[src/rtl/morse_shift_ctrl_pkg.sv]
// Shared types and constants for the Morse shift-chain controller:
// FSM state encoding, letter patterns and default sizing.
package morse_shift_ctrl_pkg;

    localparam int DEFAULT_WIDTH    = 14;
    localparam int DEFAULT_TICK_DIV = 25000000;

    // Widest pattern (C) is 11 bits; entries are stored padded to the default chain length.
    localparam int PAT_W = 14;

    typedef enum logic [1:0] {
        ST_IDLE = 2'd0,
        ST_LOAD = 2'd1,
        ST_RUN  = 2'd2,
        ST_DONE = 2'd3
    } state_e;

    typedef enum logic [2:0] {
        LTR_A = 3'd0,
        LTR_B = 3'd1,
        LTR_C = 3'd2,
        LTR_D = 3'd3,
        LTR_E = 3'd4,
        LTR_F = 3'd5,
        LTR_G = 3'd6,
        LTR_H = 3'd7
    } letter_e;

    // Bit 0 is the first symbol on the wire: dot=1, dash=111, gap=0.
    localparam logic [PAT_W-1:0] PAT_A = 14'h001D;
    localparam logic [PAT_W-1:0] PAT_B = 14'h0157;
    localparam logic [PAT_W-1:0] PAT_C = 14'h05D7;
    localparam logic [PAT_W-1:0] PAT_D = 14'h0057;
    localparam logic [PAT_W-1:0] PAT_E = 14'h0001;
    localparam logic [PAT_W-1:0] PAT_F = 14'h0175;
    localparam logic [PAT_W-1:0] PAT_G = 14'h0177;
    localparam logic [PAT_W-1:0] PAT_H = 14'h0055;

    function automatic logic [PAT_W-1:0] pattern_of(input logic [2:0] letter);
        logic [PAT_W-1:0] pat;
        pat = '0;
        case (letter_e'(letter))
            LTR_A:   pat = PAT_A;
            LTR_B:   pat = PAT_B;
            LTR_C:   pat = PAT_C;
            LTR_D:   pat = PAT_D;
            LTR_E:   pat = PAT_E;
            LTR_F:   pat = PAT_F;
            LTR_G:   pat = PAT_G;
            LTR_H:   pat = PAT_H;
            default: pat = '0;
        endcase
        return pat;
    endfunction

endpackage

[src/rtl/morse_shift_ctrl_rate_divider.sv]
// Modulo-TICK_DIV counter that advances while enabled, clears on demand,
// and flags the last count of each period with a one-cycle tick.
module morse_shift_ctrl_rate_divider
    import morse_shift_ctrl_pkg::*;
#(
    parameter int TICK_DIV = DEFAULT_TICK_DIV
) (
    input  logic clk,
    input  logic reset_n,
    input  logic clr,
    input  logic en,
    output logic tick
);

    localparam int CNT_W = (TICK_DIV > 1) ? $clog2(TICK_DIV) : 1;
    localparam logic [CNT_W-1:0] CNT_LAST = CNT_W'(TICK_DIV - 1);

    logic [CNT_W-1:0] cnt_q;
    logic [CNT_W-1:0] cnt_d;

    assign tick = en && (cnt_q == CNT_LAST);

    always_comb begin
        cnt_d = cnt_q;
        if (clr) begin
            cnt_d = '0;
        end else if (en) begin
            cnt_d = tick ? '0 : cnt_q + 1'b1;
        end
    end

    always_ff @(posedge clk or negedge reset_n) begin
        if (!reset_n) begin
            cnt_q <= '0;
        end else begin
            cnt_q <= cnt_d;
        end
    end

endmodule

[src/rtl/morse_shift_ctrl.sv]
// Drives a WIDTH-long shift chain with a Morse letter pattern: one parallel
// load, then WIDTH evenly paced shift pulses, then a done pulse.
module morse_shift_ctrl
    import morse_shift_ctrl_pkg::*;
#(
    parameter int WIDTH    = DEFAULT_WIDTH,
    parameter int TICK_DIV = DEFAULT_TICK_DIV
) (
    input  logic             clk,
    input  logic             reset_n,
    input  logic             start,
    input  logic [2:0]       sel,
    output logic [WIDTH-1:0] load_val,
    output logic             load_n,
    output logic             shift,
    output logic             fill,
    output logic             busy,
    output logic             done
);

    localparam int BIT_W = $clog2(WIDTH + 1);
    localparam logic [BIT_W-1:0] BIT_LAST = BIT_W'(WIDTH - 1);

    state_e           state_q;
    state_e           state_d;
    logic [WIDTH-1:0] load_val_q;
    logic [WIDTH-1:0] load_val_d;
    logic [BIT_W-1:0] bit_cnt_q;
    logic [BIT_W-1:0] bit_cnt_d;

    logic div_clr;
    logic div_en;
    logic tick;

    assign div_clr = (state_q == ST_LOAD);
    assign div_en  = (state_q == ST_RUN);

    morse_shift_ctrl_rate_divider #(
        .TICK_DIV (TICK_DIV)
    ) u_rate_divider (
        .clk     (clk),
        .reset_n (reset_n),
        .clr     (div_clr),
        .en      (div_en),
        .tick    (tick)
    );

    // The pattern itself is captured on acceptance, so it is already valid
    // during the LOAD cycle and stays put until the next accepted start.
    always_comb begin
        state_d    = state_q;
        load_val_d = load_val_q;
        bit_cnt_d  = bit_cnt_q;
        case (state_q)
            ST_IDLE: begin
                if (start) begin
                    load_val_d = WIDTH'(pattern_of(sel));
                    state_d    = ST_LOAD;
                end
            end
            ST_LOAD: begin
                bit_cnt_d = '0;
                state_d   = ST_RUN;
            end
            ST_RUN: begin
                if (tick) begin
                    bit_cnt_d = bit_cnt_q + 1'b1;
                    if (bit_cnt_q == BIT_LAST) begin
                        state_d = ST_DONE;
                    end
                end
            end
            ST_DONE: begin
                state_d = ST_IDLE;
            end
            default: begin
                state_d = ST_IDLE;
            end
        endcase
    end

    always_comb begin
        load_n = 1'b1;
        shift  = 1'b0;
        busy   = 1'b0;
        done   = 1'b0;
        case (state_q)
            ST_LOAD: begin
                load_n = 1'b0;
                busy   = 1'b1;
            end
            ST_RUN: begin
                busy  = 1'b1;
                shift = tick;
            end
            ST_DONE: begin
                done = 1'b1;
            end
            default: begin
                load_n = 1'b1;
            end
        endcase
    end

    assign load_val = load_val_q;
    assign fill     = 1'b0;

    always_ff @(posedge clk or negedge reset_n) begin
        if (!reset_n) begin
            state_q    <= ST_IDLE;
            load_val_q <= '0;
            bit_cnt_q  <= '0;
        end else begin
            state_q    <= state_d;
            load_val_q <= load_val_d;
            bit_cnt_q  <= bit_cnt_d;
        end
    end

endmodule

[config.mk]
export PLATFORM = asap7
export DESIGN_NAME = morse_shift_ctrl
export DESIGN_NICKNAME = d
export VERILOG_FILES = /design/src/rtl/morse_shift_ctrl_pkg.sv /design/src/rtl/morse_shift_ctrl_rate_divider.sv /design/src/rtl/morse_shift_ctrl.sv
export SDC_FILE = /design/constraint.sdc
export NUM_CORES = 1
export LEC_CHECK = 0
export BUFFER_PORTS_ARGS = -buffer_cell BUFx2_ASAP7_75t_R
export CORE_MARGIN = 1.2
export CORE_UTILIZATION = 45
export CORNER = BC
export DETAILED_ROUTE_END_ITERATION = 10
export GPL_TIMING_DRIVEN = 0
export PLACE_DENSITY = 0.68
export SYNTH_ARGS = -nofsm -noshare
export SYNTH_HDL_FRONTEND = slang
export SYNTH_HIERARCHICAL = 1
export SYNTH_MINIMUM_KEEP_SIZE = 0
export SYNTH_SLANG_ARGS = --single-unit
export TNS_END_PERCENT = 10
[constraint.sdc]
# times in ps, capacitances in fF
create_clock -name clk -period 280 [get_ports clk]
set_clock_uncertainty 10 [all_clocks]
set_input_delay 42 -clock clk [delete_from_list [all_inputs] [get_ports clk]]
set_output_delay 42 -clock clk [all_outputs]
set_load 1 [all_outputs]
==> impl_results.md, run 1 <==
* Clk sinks at 39
* Slew Viols, Final at 0
* RSZ-0062 raised after global routing: yes
* Number of remaining DRC errors at 0
* First-pass GRT wire length at 1.05 mm
* # rows at 31
* GRT Total Usage at 6.54%
* Multi-input gate area at 15.8 µm²
* Initial core utilization at 46.6%
* Root Buffer: BUFx2
* Overflow after GRT at 0
* Final net count at 323
* Dpl hpwl at 437 µm
* Clock latency on the worst-skew pair at 39 ps
* Syn_area_per_cell at 0.139 µm²
* Clk buf depth at 2
* Post-synth ARST share at 100%
* Maximum Capacitance Violations at 0
* Cells after Synth at 239
* FF+latch area at 14.8 µm²
* Die area at 121 µm²
* Number of global-route vias before repair at 2197
* Register area share after synthesis at 44.5%
* Fin area at 40.1 µm²
* Core Area at 71.4 µm²
* Required @ worst endpoint at 228 ps
* R2R setup slack at 8 ps
* Synthesized flop and latch total at 39
* Num ports at 25
* Pleak at 22.2 nW
* Via count at 2417
* Min-delay worst type: primary input to register
* Post-synth top area cell: DFFASRHQNx1
* Crit path capture type: primary output
* Non-filler instance count after layout at 379
* Critical Path AT at 227 ps
* Die width at 11.0 µm
* Initial DRC Count at 57
* I/O Buffers at 19
* Most used DFF post-synth: DFFASRHQNx1
* Hold Buf Count CTS at 0
* Area grow syn2layout at 20.7%
* CTS Buf Count at 5
* Max Clk Rate at 3590 MHz
* Vias per std cell at 6.38
* Antenna diodes at 0
* Clock transition at path regs at 26 ps
* Synth area leaders: DFFASRHQNx1, OR3x1, AND3x1, OAI21x1, OR4x1
* Setup CP Type: register to primary output
* Pwr per Cell Area at 6720 nW/µm²
* Fin worst setup slack at 1.22 ps
* Worst Setup Start Kind: register
* Pre-Repair DR Iteration Count at 2
* CTS tree: done
* Worst setup path endpoint: shift
* CTS H-tree depth at 2
* Total wire length at 620 µm
* Most frequent cells in the layout: DFFASRHQNx1, TIEHIx1, BUFx2, INVx1, OR3x1
* Final Cycle Share at 99.6%
* DP Area at 38.3 µm²
* Crit path time final at 279 ps
* Placed Cells incl. Taps at 361
* Final setup viols at 0
* Routed length per instance at 1.64 µm
* Post-Syn Area at 33.3 µm²
* Status: completed
* Share of cells above drive strength 1 at 32.8%
* Critical R2R Capture: bit_cnt_q[2]
* Worst R2R Start: u_rate_divider/cnt_q[19]
* Final hold vios at 0
* Die Height at 11.0 µm
* Fillers at 416
* Largest net degree at the start of global routing at 40
* Yosys cell types at 31
* Maximum vdd drop at 2.11 mV
* Place WS at -8.83 ps
* Worst Path Max Fanout at 6
* Warning count from the yosys run at 51
* Worst Max-Slew Pin Slew at 128 ps
* Slew HR at 59.9%
* R2R cell count at 9
* Top cell type's share of synthesized area at 44.5%
* Antenna-violating nets left at 0
* Crit path launch: u_rate_divider/cnt_q[19]
* Routability congestion estimate at 0.507
* Pwr Total at 0.270 mW
[per-stage QoR]
step	util, %	setup TNS, ps	hold WS (ps)
after floorplan	-	0	15.1
after global placement	53.6	-10.1	28.2
after detailed placement	53.6	-9.78	28.3
after CTS	56.2	0	9.15
after global routing	56.2	-5.93	8.48
final	56.2	0	10.1
[sequential cells by signal, summed over array words and instances (netlist names)]
register	count
load_val	8
bit_cnt_q	4
state_q	2
u_rate_divider/cnt_q	25
[what timing repair did]
item                       in CTS  in global routing
setup buffers                  12                  0
hold endpoints to repair        0                  0
setup endpoints to repair       3                  1
pin swaps                       4                  0
gates resized for setup         7                  0
gates cloned                    0                  0
[worst min-delay path by stage]
stage | slack [ps] | depth (start not counted) | to | from
after floorplan | 15 | 0 | bit_cnt_q[0] | reset_n
after global placement | 28 | 1 | load_val[3] | load_val[3]
after detailed placement | 28 | 1 | load_val[3] | load_val[3]
after CTS | 9 | 3 | load_val[3] | sel[1]
after global routing | 8 | 3 | load_val[3] | sel[1]
final | 10 | 3 | load_val[3] | sel[1]
[cell usage after synthesis, types with 2 or more instances]
library cell,number
AND2x2,5
NOR3x1,5
AND2x4,2
XOR2x2,6
OAI21x1,15
BUFx3,4
OA21x2,5
AND3x1,21
OA211x2,3
OR3x2,3
BUFx2,12
OR3x1,23
NAND2x1,13
TIEHIx1,2
INVx1,25
DFFASRHQNx1,39
AO21x1,2
NOR2x1,4
AO21x2,2
OR5x1,8
OR4x1,15
OR2x2,13
OR4x2,4
[worst max-delay path, cell delays in order (launching register included)]
cell,delay (ps)
DFFASRHQNx1,56
OR3x1,28
OR4x1,27
OR4x1,28
NOR3x1,12
AND3x2,23
BUFx3,13
[logic make-up (layout without fill, tap and decap cells)]
logic type      after synthesis  in the layout  synth area share [%]
buf+inv                      44             81                  7.72
flops                        39             39                  44.5
simple gates                118            118                  34.5
xor+xnor                      6              6                  2.89
other cells                   3             44                 0.395
compound gates               29             29                  10.0
[area by class of cell]
cell class,instances,area share [%]
Multi-Input combinational cell,153,39.5
Sequential cell,39,36.8
Timing Repair Buffer,31,6.10
Tie cell,44,4.79
Tap cell,62,4.50
Inverter,27,3.20
Buffer,16,3.16
Clock buffer,7,1.93
[power breakdown]
group	internal, mW	leakage (nW)	switching [mW]
Sequential	0.122	4.06	0
Clock	0.0643	0.598	0.0673
Combinational	0.00364	17.6	0.0123
Total	0.190	22.2	0.0796
[routing by layer]
layer	routed length [µm]	vias up	track usage (%)
M1	-	932	-
M2	249	1329	15.1
M3	303	138	13.3
M4	53	18	2.04
M5	14	0	1.33
M6	0	0	0
M7	0	-	0
No activity file was read; power rests on OpenSTA's default activity.
==> run 2, diff against run 1 <==
--- a/config.mk
+++ b/config.mk
@@ -7,11 +7,11 @@
 export LEC_CHECK = 0
 export BUFFER_PORTS_ARGS = -buffer_cell BUFx2_ASAP7_75t_R
 export CORE_MARGIN = 1.2
-export CORE_UTILIZATION = 45
+export CORE_UTILIZATION = 53
 export CORNER = BC
 export DETAILED_ROUTE_END_ITERATION = 10
 export GPL_TIMING_DRIVEN = 0
-export PLACE_DENSITY = 0.68
+export PLACE_DENSITY = 0.77
 export SYNTH_ARGS = -nofsm -noshare
 export SYNTH_HDL_FRONTEND = slang
 export SYNTH_HIERARCHICAL = 1
==> run 2 against run 1 <==
Critical path depth did not move; utilization rose by 12 points; hold slack got worse by 1.7 ps; die area fell by 12%; combinational power barely moved; via count rose by 0.54%.
==> impl_results.md, run 2 (synthesis gave the netlist of run 1 again) <==
* Pleak at 22.9 nW (+3.1%)
* Die width at 10.3 µm (-6.1%)
* Placed Cells incl. Taps at 355 (-1.7%)
* GR Layer Usage M4 at 1.90% (-0.14 points)
* Core Util, Final at 68.3% (+12 points)
* Final setup viols at 0 (unchanged)
* Largest net degree at the start of global routing at 40 (unchanged)
* Pwr Total at 0.268 mW (-0.54%)
* Area grow syn2layout at 21.5%
* CTS tree: done
* Final hold vios at 0 (unchanged)
* Slew Viols, Final at 0 (unchanged)
* Maximum vdd drop at 2.53 mV (+20%)
* Pre-Repair DR Iteration Count at 4 (+2)
* Share of cells above drive strength 1 at 34.0% (+1.1 points)
* Antenna diodes at 0 (unchanged)
* Root Buffer: BUFx2
* Clk buf depth at 2 (unchanged)
* Crit path time final at 278 ps (-0.442 ps)
* Required @ worst endpoint at 228 ps (about the same)
* Routability congestion estimate at 0.565 (+11%)
* Maximum Capacitance Violations at 0 (unchanged)
* Critical Path AT at 226 ps (about the same)
* Clock transition at path regs at 29 ps (+4 ps)
* I/O Buffers at 19 (unchanged)
* Final Cycle Share at 99.4% (-0.16 points)
* Largest register FFs at 25 (unchanged)
* Status: completed
* Hold_ws at 8.34 ps (-1.74 ps)
* CTS Buf Count at 5 (unchanged)
* GRT Total Usage at 6.82% (+0.29 points)
* Place WS at -5.50 ps (+3.33 ps)
* Antenna-violating nets left at 0 (unchanged)
* Delay-heaviest family, CP: simple AND/OR/NAND/NOR gates
* Fin area at 40.4 µm² (+0.65%)
* Most Crowded Layer GR: M2
* Slew HR at 59.6% (-0.35 points)
* Worst Path Max Fanout at 3 (-3)
* FF+latch area at 14.8 µm² (unchanged)
* Hold Buf Count CTS at 0 (unchanged)
* Core Area at 59.2 µm² (-17%)
* Routing usage on M2 at 16.2% (+1.1 points)
* Biggest register: u_rate_divider/cnt_q
* Fillers at 327 (-21%)
* Overflow after GRT at 0 (unchanged)
* Clock latency on the worst-skew pair at 40 ps (about the same)
* First-pass GRT wire length at 972 µm (-7.0%)
* Die area at 107 µm² (-12%)
* Grt M3 use at 13.4% (+0.14 points)
* Dpl hpwl at 408 µm (-6.6%)
* Number of remaining DRC errors at 0 (unchanged)
* DP Area at 38.1 µm² (-0.46%)
* Multi-input gate area at 16.0 µm² (+0.74%)
* RSZ-0062 raised after global routing: yes
* Number of global-route vias before repair at 2120 (-3.5%)
* Num ports at 25 (unchanged)
* CP max stage delay at 54 ps (-3 ps)
* Routed length per instance at 1.55 µm (-5.1%)
* Total wire length at 585 µm (-5.6%)
* Pwr per Cell Area at 6640 nW/µm² (-1.2%)
* Initial DRC Count at 67 (+18%)
* Worst Max-Slew Pin Slew at 129 ps (+1.13 ps)
* Most frequent cells in the layout: DFFASRHQNx1, TIEHIx1, BUFx2, INVx1, OR3x1
* CP dominant cell by count: OR4x1
* Setup CP Type: register to primary output
* Non-filler instance count after layout at 377 (-0.53%)
* Via count at 2430 (+0.54%)
* Fin worst setup slack at 1.66 ps (+0.442 ps)
* Slowest stage cell, crit path: DFFASRHQNx1
* Min-delay worst type: primary input to register
* Crit-path cells: OR3x1 -> OR4x1 -> OR4x1 -> NOR3x1 -> AND3x4 -> BUFx6f
* Final net count at 326 (+0.93%)
* Max Clk Rate at 3590 MHz (+0.16%)
* Final setup TNS at 0 ps (unchanged)
* Vias per std cell at 6.45 (+1.1%)
* Worst Setup Start Kind: register
* CTS H-tree depth at 2 (unchanged)
* Buf/Inv on CP at 1 (unchanged)
* # rows at 28 (-9.7%)
* Die Height at 10.3 µm (-6.1%)
* Crit path capture type: primary output
* Initial core utilization at 56.2% (+9.6 points)
* Clk sinks at 39 (unchanged)
-- run 2: cell count changes in the layout (fill, tap and decap cells not counted) --
cell / before / now
OR3x2: 3 / 4
INVx5: 1 / 2
OR3x1: 23 / 22
BUFx6f: 0 / 1
BUFx3: 17 / 19
INVx3: 1 / 2
BUFx8: 1 / 0
AND3x4: 0 / 1
AND3x2: 1 / 0
-- run 2: timing repair --
item,CTS,global route
pin swaps,3,3
setup endpoints to repair,3,1
setup buffers,13,2
gates resized for setup,7,3
-- run 2: area by class of cell --
cell class	count	share of cell area, %
Multi-Input combinational cell	153	39.5
Sequential cell	39	36.6
Timing Repair Buffer	34	6.86
Tie cell	44	4.76
Tap cell	56	4.04
Inverter	27	3.18
Buffer	16	3.14
Clock buffer	6	1.48
Clock inverter	2	0.433
-- run 2: final timing paths --
check | start | end | slack (ps) | cells past startpoint
worst min-delay path | sel[2] | load_val[7] | 8 | 3
min in group asynchronous | reset_n | u_rate_divider/cnt_q[9] | 10 | 1
worst min register to register | load_val[7] | load_val[7] | 29 | 1
worst max register to register | u_rate_divider/cnt_q[21] | bit_cnt_q[2] | 9 | 9
worst max-delay path | u_rate_divider/cnt_q[21] | shift | 2 | 6
max in group asynchronous | reset_n | load_val[3] | 221 | 1
-- run 2: tightest hold or removal path: cells and delay by family --
family	cells	cell delay (ps)
simple gates	1	13
buf+inv	1	13
compound gates	1	5
-- run 2: per-layer routing --
metal	wire length, µm	part of all wire [%]	vias up
M7	0	0	-
M6	0	0	0
M5	11	1.9	0
M4	46	7.9	13
M3	290	50	131
M2	237	41	1347
M1	-	-	939
-- run 2: report_power, final --
part           leakage (nW)  internal, mW  switching (mW)  total (mW)
Sequential             4.06         0.122               0       0.122
Combinational          18.3       0.00364          0.0123      0.0160
Clock                 0.576        0.0537          0.0763       0.130
==> run 3, diff against run 2 <==
--- a/config.mk
+++ b/config.mk
@@ -11,7 +11,7 @@
 export CORNER = BC
 export DETAILED_ROUTE_END_ITERATION = 10
 export GPL_TIMING_DRIVEN = 0
-export PLACE_DENSITY = 0.77
+export PLACE_DENSITY = 0.87
 export SYNTH_ARGS = -nofsm -noshare
 export SYNTH_HDL_FRONTEND = slang
 export SYNTH_HIERARCHICAL = 1
==> constraint.sdc (replaced) <==
# times in ps, capacitances in fF
create_clock -name clk -period 280 [get_ports clk]
set_clock_uncertainty 10 [all_clocks]
set_input_delay 56 -clock clk [delete_from_list [all_inputs] [get_ports clk]]
set_output_delay 56 -clock clk [all_outputs]
set_load 1 [all_outputs]
==> run 3 against run 2 <==
The flow now finishes with violations (setup timing); critical path depth increased by 2; largest power group unchanged; setup slack got worse by 11 ps; highest routed layer unchanged; design area about the same; global-route usage increased by 0.36 points; combinational power about the same; largest cell class unchanged; count of clock-buffer cells in the layout increased by 1; register-to-register slack got worse by 8 ps; first-iteration DRC count increased by 6.0%; utilization about the same; flip-flop and latch count unchanged; maximum frequency decreased by 3.7%.
==> impl_results.md, run 3 (synthesis gave the netlist of run 1 again) <==
* Clk pwr share at 49.7% (+1.3 points)
* Routability congestion estimate at 0.522 (-7.6%)
* Min-delay src: sel[1]
* Via count at 2514 (+3.5%)
* Most frequent cells in the layout: DFFASRHQNx1, TIEHIx1, BUFx2, INVx1, OR3x1
* GRT Total Usage at 7.18% (+0.36 points)
* Die area at 107 µm² (unchanged)
* Num ports at 25 (unchanged)
* Crit path time final at 289 ps (+10.8 ps)
* Multi-input gate area at 15.8 µm² (-0.73%)
* Slew Viols, Final at 0 (unchanged)
* Maximum Capacitance Violations at 0 (unchanged)
* Core Area at 59.2 µm² (unchanged)
* Routed length per instance at 1.64 µm (+5.5%)
* Slowest stage cell, crit path: DFFASRHQNx1
* Worst Setup Start Kind: register
* Non-filler instance count after layout at 378 (+0.27%)
* Hold EP: load_val[3]
* Flop pwr share at 44.4% (-1.2 points)
* Combinational group share of total power at 5.8% (about the same)
* R2R setup slack at 2 ps (-8 ps)
* Clock latency on the worst-skew pair at 39 ps (about the same)
* Final setup TNS at -9.13 ps (-9.13 ps)
* CTS tree: done
* CTS H-tree depth at 2 (unchanged)
* Status: finished, violations left
* Overflow after GRT at 0 (unchanged)
* Hold Buf Count CTS at 0 (unchanged)
* First-pass GRT wire length at 1.03 mm (+5.9%)
* Critical Path AT at 223 ps (-3 ps)
* Net switching power at 0.0830 mW (-6.3%)
* Die Height at 10.3 µm (unchanged)
* Critical R2R Capture: bit_cnt_q[2]
* Antenna-violating nets left at 0 (unchanged)
* Total wire length at 619 µm (+5.8%)
* Buf/Inv on CP at 3 (+2)
* Vias per std cell at 6.65 (+3.2%)
* Root Buffer: BUFx2
* Worst Max-Slew Pin Slew at 129 ps (-0.813 ps)
* Clock transition at path regs at 26 ps (-4 ps)
* Placed Cells incl. Taps at 355 (unchanged)
* Antenna diodes at 0 (unchanged)
* Crit path capture type: primary output
* Biggest register: u_rate_divider/cnt_q
* Largest net degree at the start of global routing at 40 (unchanged)
* FF+latch area at 14.8 µm² (unchanged)
* Pre-Repair DR Iteration Count at 2 (-2)
* RSZ-0062 raised after global routing: yes
* Share of cells above drive strength 1 at 33.9% (-0.11 points)
* Maximum vdd drop at 2.33 mV (-7.9%)
* Hold_ws at 24.2 ps (+15.9 ps)
* Number of remaining DRC errors at 0 (unchanged)
* Hold Path Cell Cnt at 3 (unchanged)
* Fin worst setup slack at -9.13 ps (-10.8 ps)
* Crit-path cells: INVx3 -> AND2x4 -> INVx5 -> OR4x1 -> OR4x1 -> NOR3x1 -> AND3x2 -> BUFx3
* Clk buf depth at 2 (unchanged)
* CP max stage delay at 52 ps (-2 ps)
* Die width at 10.3 µm (unchanged)
* Slew HR at 59.8% (+0.25 points)
* Failing checks: setup timing
* Net Sw Frac at 30.1% (-2.9 points)
* Dpl hpwl at 433 µm (+6.1%)
* Max Clk Rate at 3460 MHz (-3.7%)
* Clk sinks at 39 (unchanged)
* Final Cycle Share at 103% (+3.9 points)
* CTS Buf Count at 5 (unchanged)
* Pwr per Cell Area at 6820 nW/µm² (+2.6%)
* Fillers at 310 (-5.2%)
* Worst Path Max Fanout at 2 (-1)
* Setup CP Type: register to primary output
* Final setup viols at 1 (+1)
* Min-delay worst type: primary input to register
* Worst R2R Start: state_q[1]
* Pleak at 22.9 nW (-0.27%)
* Final net count at 327 (+0.31%)
* Initial core utilization at 56.2% (unchanged)
* Number of global-route vias before repair at 2263 (+6.7%)
* I/O Buffers at 19 (unchanged)
* Area grow syn2layout at 21.4% (about the same)
* Initial DRC Count at 71 (+6.0%)
* Pwr Total at 0.275 mW (+2.6%)
* Delay-heaviest family, CP: simple AND/OR/NAND/NOR gates
* # rows at 28 (unchanged)
* R2R cell count at 12 (+3)
* Largest register FFs at 25 (unchanged)
* Int Power at 0.192 mW (+7.0%)
* CP dominant cell by count: OR4x1
* Required @ worst endpoint at 214 ps (-14 ps)
* Final hold vios at 0 (unchanged)
[run 3: changes by cell type in the layout (fill, tap and decap cells not counted), sizes merged]
cell and delta:
INV -1, BUF +2
[run 3: repair_timing]
item | 4_1_cts | 5_1_grt
pin swaps | 5 | 0
setup endpoints to repair | 3 | 1
setup buffers | 14 | 2
resized for setup | 7 | 0
[run 3: tightest hold or removal path, delay by kind of cell]
kind                   cells  cell delay (ps)
buffers and inverters      1               13
AOI/OAI and AO/OA          1                5
and+or+nand+nor            1               12
[run 3: worst max path at each step]
stage,cells past startpoint,from,to,slack (ps)
floorplan,10,state_q[1],bit_cnt_q[2],5
finish,8,state_q[1],shift,-9
detailed placement,9,state_q[1],shift,-13
global route,8,state_q[1],shift,-16
global placement,9,state_q[1],shift,-13
CTS,8,state_q[1],shift,-9
[run 3: layout make-up]
type	instances	share of cell area, %
buffer	16	3.14
clock buffer	7	1.91
clock inverter	1	0.181
inverter	27	3.18
multi-input combinational	153	39.2
sequential	39	36.6
tap	56	4.04
tie	44	4.77
timing repair buffer	35	6.93
[run 3: per-stage QoR]
stage	setup slack (ps)	utilization, %	instance area (µm²)
finish	-9.13	68.2	40.4
global route	-16.3	68.2	40.4
CTS	-8.66	67.9	40.2
detailed placement	-13.3	64.3	38.1
global placement	-12.8	64.3	38.1
floorplan	5.49	-	35.1
[run 3: per-layer routing]
| layer | vias to the layer above | part of all wire [%] | global-route usage [%] | routed length (µm) |
|---|---|---|---|---|
| M4 | 20 | 11 | 2.05 | 69 |
| M1 | 941 | - | - | - |
| M7 | - | 0 | 0 | 0 |
| M6 | 0 | 0 | 0 | 0 |
| M3 | 183 | 50 | 14.6 | 310 |
| M2 | 1370 | 36 | 16.4 | 225 |
| M5 | 0 | 2.1 | 1.77 | 13 |
[run 3: power groups by stage]
stage	sequential [mW]	clock (mW)	combinational, mW
final	0.122	0.137	0.0161
after floorplan	0.127	0	0.00889
after global placement	0.127	0	0.0155
after detailed placement	0.127	0	0.0157
after global routing	0.122	0.145	0.0174
after CTS	0.122	0.138	0.0157
